--- src/rtl/bcd_conv_ctrl_pkg.sv ---
// Shared definitions for the binary-to-BCD conversion controller:
// FSM state encoding, BCD digit geometry and the leading-zero mask helper.
package bcd_conv_ctrl_pkg;

    localparam int DIGIT_W  = 4;
    localparam int N_DIGITS = 3;
    localparam int BCD_W    = DIGIT_W * N_DIGITS;

    typedef enum logic [1:0] {
        ST_IDLE  = 2'd0,
        ST_SHIFT = 2'd1,
        ST_DONE  = 2'd2
    } state_t;

    // Blank mask for a 3-digit result: hundreds blank when zero, tens blank
    // only when hundreds is also zero, units never blank.
    function automatic logic [N_DIGITS-1:0] lz_blank_mask(input logic [BCD_W-1:0] bcd);
        logic hund_zero;
        logic tens_zero;
        hund_zero = (bcd[2*DIGIT_W +: DIGIT_W] == '0);
        tens_zero = (bcd[1*DIGIT_W +: DIGIT_W] == '0);
        return {hund_zero, hund_zero & tens_zero, 1'b0};
    endfunction

endpackage

--- src/rtl/bcd_conv_ctrl_digit_adj.sv ---
// Single BCD digit correction cell for the shift-and-add-3 conversion:
// a digit of 5 or more gets 3 added so the following left shift carries
// correctly into the next decade.
module bcd_digit_adj
    import bcd_conv_ctrl_pkg::*;
(
    input  logic [DIGIT_W-1:0] digit_in,
    output logic [DIGIT_W-1:0] digit_out
);

    // Add-3 correction, purely combinational.
    always_comb begin
        digit_out = digit_in;
        if (digit_in >= DIGIT_W'(5)) begin
            digit_out = digit_in + DIGIT_W'(3);
        end
    end

endmodule

--- src/rtl/bcd_conv_ctrl.sv ---
// Sequential binary-to-BCD converter (double dabble), one bit per cycle,
// with valid/ready handshakes on both sides.
//
// Optional build macro: BCD_LZ_BLANK_EN adds out_blank, a registered
// leading-zero blank mask ([2] hundreds, [1] tens, [0] units).
//
// state    | meaning
// ---------+-----------------------------------------------------------
// ST_IDLE  | waiting for in_valid; in_ready high
// ST_SHIFT | one add-3/shift step per cycle, IN_W steps total; busy high
// ST_DONE  | result held on out_bcd with out_valid until out_ready
module bcd_conv_ctrl
    import bcd_conv_ctrl_pkg::*;
#(
    parameter int IN_W = 7
) (
    input  logic              clk,
    input  logic              rst_n,
    input  logic              in_valid,
    output logic              in_ready,
    input  logic [IN_W-1:0]   in_bin,
    output logic              out_valid,
    input  logic              out_ready,
    output logic [BCD_W-1:0]  out_bcd,
    output logic              busy
`ifdef BCD_LZ_BLANK_EN
    ,
    output logic [N_DIGITS-1:0] out_blank
`endif
);

    localparam int CNT_W = $clog2(IN_W + 1);

    state_t                  state;
    logic [IN_W-1:0]         bin_q;
    logic [BCD_W-1:0]        bcd_q;
    logic [CNT_W-1:0]        cnt_q;

    logic [BCD_W-1:0]        adj;
    logic [BCD_W+IN_W-1:0]   shifted;
    logic [BCD_W-1:0]        next_bcd;
    logic [IN_W-1:0]         next_bin;
    logic                    last_step;

    // One correction cell per decade of the accumulator.
    for (genvar d = 0; d < N_DIGITS; d++) begin : g_adj
        bcd_digit_adj u_adj (
            .digit_in  (bcd_q[d*DIGIT_W +: DIGIT_W]),
            .digit_out (adj[d*DIGIT_W +: DIGIT_W])
        );
    end

    // Shift the corrected accumulator and the remaining operand bits as one
    // word; the top bit falls off (it is always zero for legal widths).
    always_comb begin
        shifted   = {adj, bin_q} << 1;
        next_bcd  = shifted[BCD_W+IN_W-1:IN_W];
        next_bin  = shifted[IN_W-1:0];
        last_step = (cnt_q == CNT_W'(1));
    end

    // Controller FSM with registered handshake/status outputs.
    always_ff @(posedge clk) begin
        if (!rst_n) begin
            state     <= ST_IDLE;
            bin_q     <= '0;
            bcd_q     <= '0;
            cnt_q     <= '0;
            out_bcd   <= '0;
            in_ready  <= 1'b1;
            out_valid <= 1'b0;
            busy      <= 1'b0;
`ifdef BCD_LZ_BLANK_EN
            out_blank <= 3'b110;
`endif
        end else begin
            case (state)
                ST_IDLE: begin
                    if (in_valid && in_ready) begin
                        bin_q    <= in_bin;
                        bcd_q    <= '0;
                        cnt_q    <= CNT_W'(IN_W);
                        in_ready <= 1'b0;
                        busy     <= 1'b1;
                        state    <= ST_SHIFT;
                    end
                end
                ST_SHIFT: begin
                    bin_q <= next_bin;
                    bcd_q <= next_bcd;
                    cnt_q <= cnt_q - CNT_W'(1);
                    if (last_step) begin
                        out_bcd   <= next_bcd;
`ifdef BCD_LZ_BLANK_EN
                        out_blank <= lz_blank_mask(next_bcd);
`endif
                        busy      <= 1'b0;
                        out_valid <= 1'b1;
                        state     <= ST_DONE;
                    end
                end
                ST_DONE: begin
                    if (out_ready) begin
                        out_valid <= 1'b0;
                        in_ready  <= 1'b1;
                        state     <= ST_IDLE;
                    end
                end
                default: begin
                    in_ready  <= 1'b1;
                    out_valid <= 1'b0;
                    busy      <= 1'b0;
                    state     <= ST_IDLE;
                end
            endcase
        end
    end

endmodule

--- config.mk ---
export PLATFORM = asap7
export DESIGN_NAME = bcd_conv_ctrl
export DESIGN_NICKNAME = d
export VERILOG_FILES = /design/src/rtl/bcd_conv_ctrl_pkg.sv /design/src/rtl/bcd_conv_ctrl_digit_adj.sv /design/src/rtl/bcd_conv_ctrl.sv
export SDC_FILE = /design/constraint.sdc
export NUM_CORES = 1
export LEC_CHECK = 0
export BUFFER_PORTS_ARGS = -buffer_cell BUFx4_ASAP7_75t_R
export CAP_MARGIN = 0
export CORE_MARGIN = 1.5
export CORE_UTILIZATION = 55
export CORNER = TC
export CTS_BUF_LIST = BUFx8_ASAP7_75t_R
export DETAILED_ROUTE_END_ITERATION = 8
export MAX_ROUTING_LAYER = M5
export PLACE_DENSITY_LB_ADDON = 0.08
export SYNTH_ARGS = -nofsm -noshare
export SYNTH_HDL_FRONTEND = slang
export SYNTH_SLANG_ARGS = --single-unit
--- constraint.sdc ---
# times in ps, capacitances in fF
create_clock -name clk -period 288 [get_ports clk]
set_clock_uncertainty 10 [all_clocks]
set_input_delay 28.8 -clock clk [delete_from_list [all_inputs] [get_ports clk]]
set_output_delay 28.8 -clock clk [all_outputs]
set_load 1 [all_outputs]
==> results of run 1 <==
==> kinds of logic after synthesis <==
family / synth area share [%]
XOR/XNOR: 1.093
buffers and inverters: 8.400
AND/OR/NAND/NOR: 20.18
AO/OA/AOI/OAI: 31.56
flip-flops: 38.77
==> through the flow <==
| stage | hold WS [ps] | setup WS (ps) | area [um2] |
|---|---|---|---|
| floorplan | 28.25 | 59.70 | 29.34 |
| finish | 5.727 | 48.09 | 33.84 |
| global placement | 48.19 | 51.36 | 32.82 |
| global route | 4.715 | 41.29 | 33.84 |
| detailed placement | 48.07 | 46.59 | 32.82 |
| CTS | 4.576 | 48.95 | 33.84 |
==> sequential cells by signal, indices dropped and copies added (netlist names) <==
register,cells
in_ready,1
bcd_q,12
cnt_q,3
state,2
busy,1
out_valid,1
out_bcd,12
bin_q,7
==> area by class of cell <==
| type | count | area, um2 |
|---|---|---|
| Clock buffer | 5 | 0.8748 |
| Clock inverter | 3 | 0.1458 |
| Fill cell | 296 | 17.34 |
| Inverter | 30 | 1.356 |
| Multi-Input combinational cell | 150 | 15.50 |
| Sequential cell | 39 | 11.37 |
| Tap cell | 52 | 1.516 |
| Timing Repair Buffer | 29 | 3.076 |
==> worst min-delay path: stages <==
cell	delay, ps
BUFx4	22
NAND2x1	14
AOI21x1	10
==> cell usage after synthesis (6+ instances only) <==
library cell and count:
OA211x2 12, OA21x2 21, AOI211x1 6, DFFHQNx1 39, AO21x1 24, OR2x2 8, NOR2x1 7, AOI21x1 18
AND3x1 13, INVx1 27, NAND2x1 17, AND4x1 8, BUFx2 10
==> power breakdown <==
part           internal (W)  switching, W  leakage (nW)
clock network     0.0000613     0.0000534          1.30
logic             0.0000288     0.0000318          22.6
registers          0.000173    0.00000726          8.62
==> worst paths after layout <==
| path | to | depth (start not counted) | slack (ps) |
|---|---|---|---|
| setup / recovery | out_bcd[4] | 5 | 48 |
| hold / removal | bin_q[0] | 3 | 6 |
| setup reg to reg | out_bcd[4] | 5 | 48 |
| hold reg to reg | out_bcd[3] | 1 | 48 |
==> per-layer routing <==
metal  track usage, %  part of all wire [%]  vias up
M1                  -                     -      849
M2              13.79                    43     1066
M3              11.28                    47       65
M4              2.344                   6.4       15
M5              1.962                   3.0        0
M6                  -                     0        0
M7                  -                     0        -
==> impl_metrics.csv, run 1 <==
group,metric,value,unit
layout,final_common_cell,"DFFHQNx1",
cts,numCtsBuffers,5,
detailed_routing,wirelength,500,um
die,rows,26,
detailed_routing,wl_per_cell,1.623,um
die,core-area,51.18,um2
detailed_routing,drt_pre_antenna_iters,4,
critical_path,arrival,273,ps
placed_design,place_hpwl,360.4,um
critical_path,path_cells,"NAND2x1 -> OR4x1 -> BUFx3 -> AND3x1 -> OR2x2",
layout,diodes,0,
critical_path,worst_path_dominant_cell_family,"simple AND/OR/NAND/NOR gates",
sta,period_needed,239.9,ps
grt,grt_overflow_total,0,
placed_design,dp.cells,300,
detailed_routing,vias,1995,
layout,final_layout_size_suffix_gt1_share,32.81,%
yosys,async_flop_share,0,%
cts,post_cts.repair.setup_buffers,0,
critical_path,r2r_start,"cnt_q[1]",
critical_path,path_class,"register to register",
sta,setup_violations,0,
layout,final_cells,308,
die,die_h,10.30,um
grt,grt_start_max_net_pins,31,
detailed_routing,drt_iter0_drc,28,
sta,rsz0062_at_grt,"false",
detailed_routing,drc_errors,0,
cts,cts.sinks,39,
power_and_ir_drop,power,0.0003559,W
power_and_ir_drop,power_density,10520,mW/mm2
grt,grt_first_pass_wirelength,853,um
grt,grt_pass1_vias,1875,
cts,cts_htree_levels,2,
sta,finalSetupTns,0,ps
yosys,synth-main-ff-cell,"DFFHQNx1",
sta,slew_headroom,61.31,%
yosys,netlist_instances,232,
sta,fin_crit_sh,83.30,%
die,dieArea,106.2,um2
sta,hold_violations,0,
detailed_routing,wl_m2,217,um
die,die_w,10.30,um
placed_design,gp_congestion,0.5660,
layout,final_nets,266,
flow_run,maxCapViolations,0,
critical_path,critPathMaxStageDelay,71,ps
power_and_ir_drop,leakage,32.55,nW
power_and_ir_drop,peakVddDrop,2.231,mV
placed_design,io_buffer_count,25,
layout,final_util,66.13,%
critical_path,crit_path_start,"cnt_q[1]",
cts,clk_pin_slew,16,ps
critical_path,critPathSlowestCell,"DFFHQNx1",
layout,most-common-layout-cells,"DFFHQNx1, INVx1, BUFx4",
yosys,ys_warn_count,1,
detailed_routing,routed-wl-m4,32,um
sta,drv_slew,0,
cts,cts_resized,0,
yosys,netlist.area_leader.share,38.77,%
yosys,ys_seq_elements,39,
yosys,synth_top_area_cell,"DFFHQNx1",
yosys,seq_area_frac_synth,38.77,%
yosys,synth.avg_cell_area,0.1264,um2
yosys,ys_types,23,
critical_path,cp-end-kind,"register",
critical_path,critical_path_required,321,ps
die,start_util,57.32,%
layout,areaGrowthSynthToFinish,15.36,%
detailed_routing,m3WireLength,234,um
sta,tightest_slew,123.8,ps
critical_path,crit_fanout,7,
outcome,status,"completed",
critical_path,cp-start-kind,"register",
detailed_routing,ant_nets,0,
cts,ctsHoldBuffers,0,
critical_path,cp_num_buf_inv,1,
cts,cts_root_buffer,"BUFx8",
detailed_routing,via_per_inst,6.477,
yosys,netlist_area,29.34,um2
min_path,hp-class,"input port to register",
cts,clock_latency,47,ps
grt,grt_usage,7.831,%
die,io-pin-count,26,
yosys,synthTopCellsByArea,"DFFHQNx1, OA21x2, AO21x1",
cts,max-clock-path-buffers,2,
sta,max_freq,4168,MHz
min_path,hp-start,"in_bin[0]",
yosys,syn-num-nets,243,
cts,tritoncts,"built",
Power figures use the tool's default switching activity.
==> run 2: changes to the inputs <==
CORE_UTILIZATION = 54   (was 55)
clock period = 220 ps   (was 288 ps; I/O delays follow)
==> impl_metrics.csv, run 2 (synthesized netlist as in run 1, its figures left out) <==
group,metric,value,unit
layout,areaGrowthSynthToFinish,23.56,%
grt,grt_start_max_net_pins,30,
die,die_w,10.37,um
cts,cts.sinks,39,
power_and_ir_drop,switching_share,26.04,%
detailed_routing,ant_nets,0,
placed_design,io_buffer_count,25,
min_path,hold_depth,2,
cts,cts_htree_levels,2,
placed_design,place_hpwl,376.4,um
flow_run,maxCapViolations,0,
cts,max-clock-path-buffers,2,
layout,reg_top3,"bcd_q: 12 flops, out_bcd: 12 flops, bin_q: 7 flops",
sta,tightest_slew,67.00,ps
min_path,hp-start,"rst_n",
detailed_routing,vias,2177,
detailed_routing,wl_m2,225,um
placed_design,gp_congestion,0.5655,
layout,most-common-layout-cells,"DFFHQNx1, INVx1, BUFx4",
detailed_routing,routed-wl-m4,47,um
detailed_routing,wl_per_cell,1.605,um
layout,diodes,0,
critical_path,r2r_cells,4,
cts,clk_pin_slew,16,ps
detailed_routing,m3WireLength,248,um
die,start_util,56.90,%
power_and_ir_drop,switching_power,0.0001273,W
critical_path,critical_path_required,253,ps
grt,grt_first_pass_wirelength,861,um
detailed_routing,wirelength,536,um
cts,clock_latency,47,ps
cts,tritoncts,"built",
power_and_ir_drop,power_density,13480,mW/mm2
sta,period_needed,221.1,ps
critical_path,crit_path_start,"cnt_q[2]",
sta,fin_crit_sh,100.5,%
power_and_ir_drop,peakVddDrop,3.477,mV
sta,hold_violations,0,
sta,max_freq,4523,MHz
critical_path,cp-start-kind,"register",
critical_path,crit_fanout,5,
critical_path,arrival,254,ps
layout,final_common_cell,"DFFHQNx1",
power_and_ir_drop,p_clk_share,30.8,%
cts,cts_root_buffer,"BUFx8",
outcome,status,"complete, but fails checks",
sta,slew_headroom,79.06,%
sta,drv_slew,0,
critical_path,r2r_end,"out_bcd[11]",
sta,rsz0062_at_grt,"true",
layout,final_layout_size_suffix_gt1_share,39.01,%
power_and_ir_drop,pwr-share-comb,21.2,%
critical_path,path_cells,"NAND2x1 -> OR4x1 -> OR3x1 -> OA211x2",
die,die_h,10.37,um
grt,grt_overflow_total,0,
power_and_ir_drop,power,0.0004887,W
critical_path,critPathMaxStageDelay,67,ps
sta,setup_ws,-1.095,ps
power_and_ir_drop,seqPwrFrac,48.0,%
critical_path,cp_num_buf_inv,0,
grt,grt_pass1_vias,1954,
critical_path,cp-end-kind,"register",
detailed_routing,via_per_inst,6.518,
critical_path,critPathSlowestCell,"DFFHQNx1",
power_and_ir_drop,leakage,36.60,nW
outcome,failed_checks,"setup timing",
die,dieArea,107.5,um2
critical_path,path_class,"register to register",
power_and_ir_drop,p_int,0.0003614,W
sta,setup_violations,1,
die,rows,26,
die,core-area,51.55,um2
critical_path,r2r_slack,-1,ps
critical_path,worst_path_dominant_cell_family,"simple AND/OR/NAND/NOR gates",
detailed_routing,drt_iter0_drc,58,
die,io-pin-count,26,
min_path,hp-class,"input port to register",
detailed_routing,drt_pre_antenna_iters,4,
layout,final_nets,292,
grt,grt_usage,7.691,%
detailed_routing,drc_errors,0,
cts,numCtsBuffers,5,
min_path,min_to,"in_ready",
critical_path,r2r_start,"cnt_q[2]",
placed_design,post-place-ws,-4.674,ps
run 2: cell count changes in the layout (fill, tap and decap cells not counted), sizes merged:
| cell | before | now |
|---|---|---|
| AND5 | 1 | 2 |
| BUF | 34 | 59 |
run 2: metrics by stage:
stage / area, um2 / setup TNS [ps] / instances / hold slack, ps / util, %
detailed placement: 34.39 / -9.311 / 318 / 48.04 / 66.71
CTS: 35.58 / -1.771 / 328 / 3.451 / 69.00
global placement: 34.39 / -5.145 / 318 / 47.32 / 66.71
floorplan: 29.35 / -18.17 / 232 / 21.45 / -
finish: 36.25 / -1.095 / 334 / 6.739 / 70.31
global route: 36.25 / -27.15 / 334 / 6.800 / 70.31
run 2: routing by layer:
metal	vias up	track usage, %	part of all wire, %
M4	17	2.292	8.8
M3	109	11.32	46
M7	-	-	0
M5	0	1.643	2.8
M1	905	-	-
M6	0	-	0
M2	1146	13.54	42
run 2: final cells by class:
type,instances,area (um2)
Timing Repair Buffer,54,5.307
Clock inverter,3,0.1458
Fill cell,281,15.31
Multi-Input combinational cell,151,15.67
Inverter,30,1.356
Clock buffer,5,0.8748
Sequential cell,39,11.37
Tap cell,52,1.516
run 2: power by group through the flow:
stage / Clock [W] / Sequential (W) / Combinational, W
floorplan: 0 / 0.000242 / 0.0000644
global placement: 0 / 0.000242 / 0.0000941
detailed placement: 0 / 0.000242 / 0.0000942
CTS: 0.000152 / 0.000235 / 0.0000952
global route: 0.000158 / 0.000235 / 0.000108
finish: 0.000151 / 0.000235 / 0.000103
run 2: repair_timing:
action / in CTS / in global routing
endpoints found under the hold margin: 1 / 0
hold buffers: 1 / 0
pin swaps: 3 / 0
endpoints found under the setup margin: 3 / 5
cloned: 0 / 1
resized for setup: 0 / 2
setup buffers: 1 / 5
run 2: worst max-delay path by stage:
stage / end / slack [ps] / depth (start not counted)
2_1_floorplan: out_bcd[11] / -7 / 5
6_report: out_bcd[11] / -1 / 4
3_5_place_dp: out_bcd[4] / -5 / 5
3_3_place_gp: out_bcd[4] / -3 / 5
5_1_grt: out_bcd[11] / -6 / 4
4_1_cts: out_bcd[4] / -0.9 / 5
==> run 3: changes to the inputs <==
CORE_ASPECT_RATIO = 0.8   (was not set)
CORE_UTILIZATION = 40   (was 54)
==> impl_metrics.csv, run 3 (synthesized netlist as in run 1, its figures left out) <==
group,metric,value,unit
cts,clock_latency,48,ps
detailed_routing,vias,2152,
layout,reg_top3,"bcd_q: 12 flops, out_bcd: 12 flops, bin_q: 7 flops",
detailed_routing,drt_iter0_drc,67,
placed_design,gp_congestion,0.5705,
outcome,status,"completed",
sta,holdWs,5.090,ps
critical_path,arrival,249,ps
critical_path,crit_fanout,7,
sta,setup_violations,0,
die,rows,27,
critical_path,cp-start-kind,"register",
cts,max-clock-path-buffers,2,
critical_path,cp-end-kind,"register",
die,io-pin-count,26,
detailed_routing,ant_nets,0,
layout,final_layout_size_suffix_gt1_share,39.50,%
flow_run,maxCapViolations,0,
detailed_routing,drt_pre_antenna_iters,2,
die,die_w,12.57,um
power_and_ir_drop,power,0.0005022,W
cts,clk_pin_slew,16,ps
detailed_routing,wl_m2,258,um
layout,final_area,36.36,um2
power_and_ir_drop,power_density,13810,mW/mm2
die,start_util,42.10,%
detailed_routing,routed-wl-m4,44,um
die,die_h,10.66,um
layout,final_common_cell,"DFFHQNx1",
grt,grt_start_max_net_pins,30,
sta,tightest_slew,60.88,ps
detailed_routing,wl_per_cell,1.672,um
cts,numCtsBuffers,5,
cts,cts_root_buffer,"BUFx8",
sta,slew_headroom,80.97,%
sta,max_freq,4628,MHz
sta,drv_slew,0,
critical_path,path_class,"register to register",
critical_path,critical_path_required,253,ps
cts,cts_htree_levels,2,
placed_design,place_hpwl,418.1,um
die,core-area,69.68,um2
placed_design,dp.cells,321,
grt,grt_overflow_total,0,
placed_design,io_buffer_count,25,
detailed_routing,wirelength,560,um
grt,grt_pass1_vias,1947,
grt,grt_usage,6.686,%
cts,cts.sinks,39,
sta,finalSetupTns,0,ps
sta,fin_crit_sh,98.21,%
detailed_routing,m3WireLength,241,um
layout,diodes,0,
sta,period_needed,216.1,ps
layout,final_nets,292,
sta,hold_violations,0,
placed_design,postPlaceCellArea,34.54,um2
power_and_ir_drop,leakage,36.78,nW
detailed_routing,via_per_inst,6.424,
die,dieArea,134.0,um2
critical_path,critPathMaxStageDelay,61,ps
critical_path,path_cells,"INVx2 -> BUFx3 -> NAND2x1 -> OR3x1 -> OA211x2",
layout,most-common-layout-cells,"DFFHQNx1, INVx1, BUFx4",
grt,grt_first_pass_wirelength,897,um
layout,final_cells,335,
layout,areaGrowthSynthToFinish,23.96,%
sta,rsz0062_at_grt,"true",
power_and_ir_drop,peakVddDrop,3.750,mV
detailed_routing,drc_errors,0,
cts,tritoncts,"built",
min_path,hp-class,"input port to register",
critical_path,critPathSlowestCell,"DFFHQNx1",
-- run 3: cell types whose count changed in the layout (fill, tap and decap cells not counted), sizes merged --
cell  before  now
AND5       2    1
BUF       59   61
INV       33   31
-- run 3: final cells by class --
cell class	count	area [um2]
tap	54	1.575
timing repair buffer	55	5.453
sequential	39	11.37
fill	364	33.32
inverter	30	1.356
clock buffer	6	1.050
clock inverter	1	0.05832
multi-input combinational	150	15.50
-- run 3: path summary, 6_finish.rpt --
kind / start / to / slack, ps / cells after the start
hold reg to reg: out_bcd[2] / out_bcd[2] / 48 / 1
setup reg to reg: state[0] / cnt_q[1] / 4 / 5
setup / recovery: state[0] / cnt_q[1] / 4 / 5
hold / removal: rst_n / in_ready / 5 / 2
-- run 3: timing repair --
| action | in CTS | in global routing |
|---|---|---|
| hold buffers | 1 | 0 |
| setup endpoints to repair | 7 | 11 |
| cloned | 0 | 0 |
| setup buffers | 3 | 3 |
| resized for setup | 1 | 1 |
| pin swaps | 0 | 2 |
| endpoints found under the hold margin | 1 | 0 |
-- run 3: metal layers --
metal	part of all wire, %	global-route usage (%)
M3	43	9.017
M2	46	12.87
M5	2.9	1.589
M6	0	-
M4	7.9	1.621
M7	0	-
-- run 3: stage by stage --
stage               util [%]  worst slack [ps]
floorplan                  -            -7.377
global placement       49.57            -1.074
detailed placement     49.57            -2.500
CTS                    51.73            0.2147
global route           52.19            -2.486
finish                 52.19             3.934
-- run 3: worst max-delay path: cells and delay by family, from the launching register on --
family,cells,cell delay [ps]
AO/OA/AOI/OAI,1,35
buffers and inverters,2,47
flip-flops,1,61
AND/OR/NAND/NOR,2,58
-- run 3: where the power goes --
group	internal (W)	switching, W	leakage (nW)
registers	0.000227	0.00000751	8.62
clock network	0.0000937	0.0000700	1.48
logic	0.0000552	0.0000489	26.7
total	0.000376	0.000126	36.8
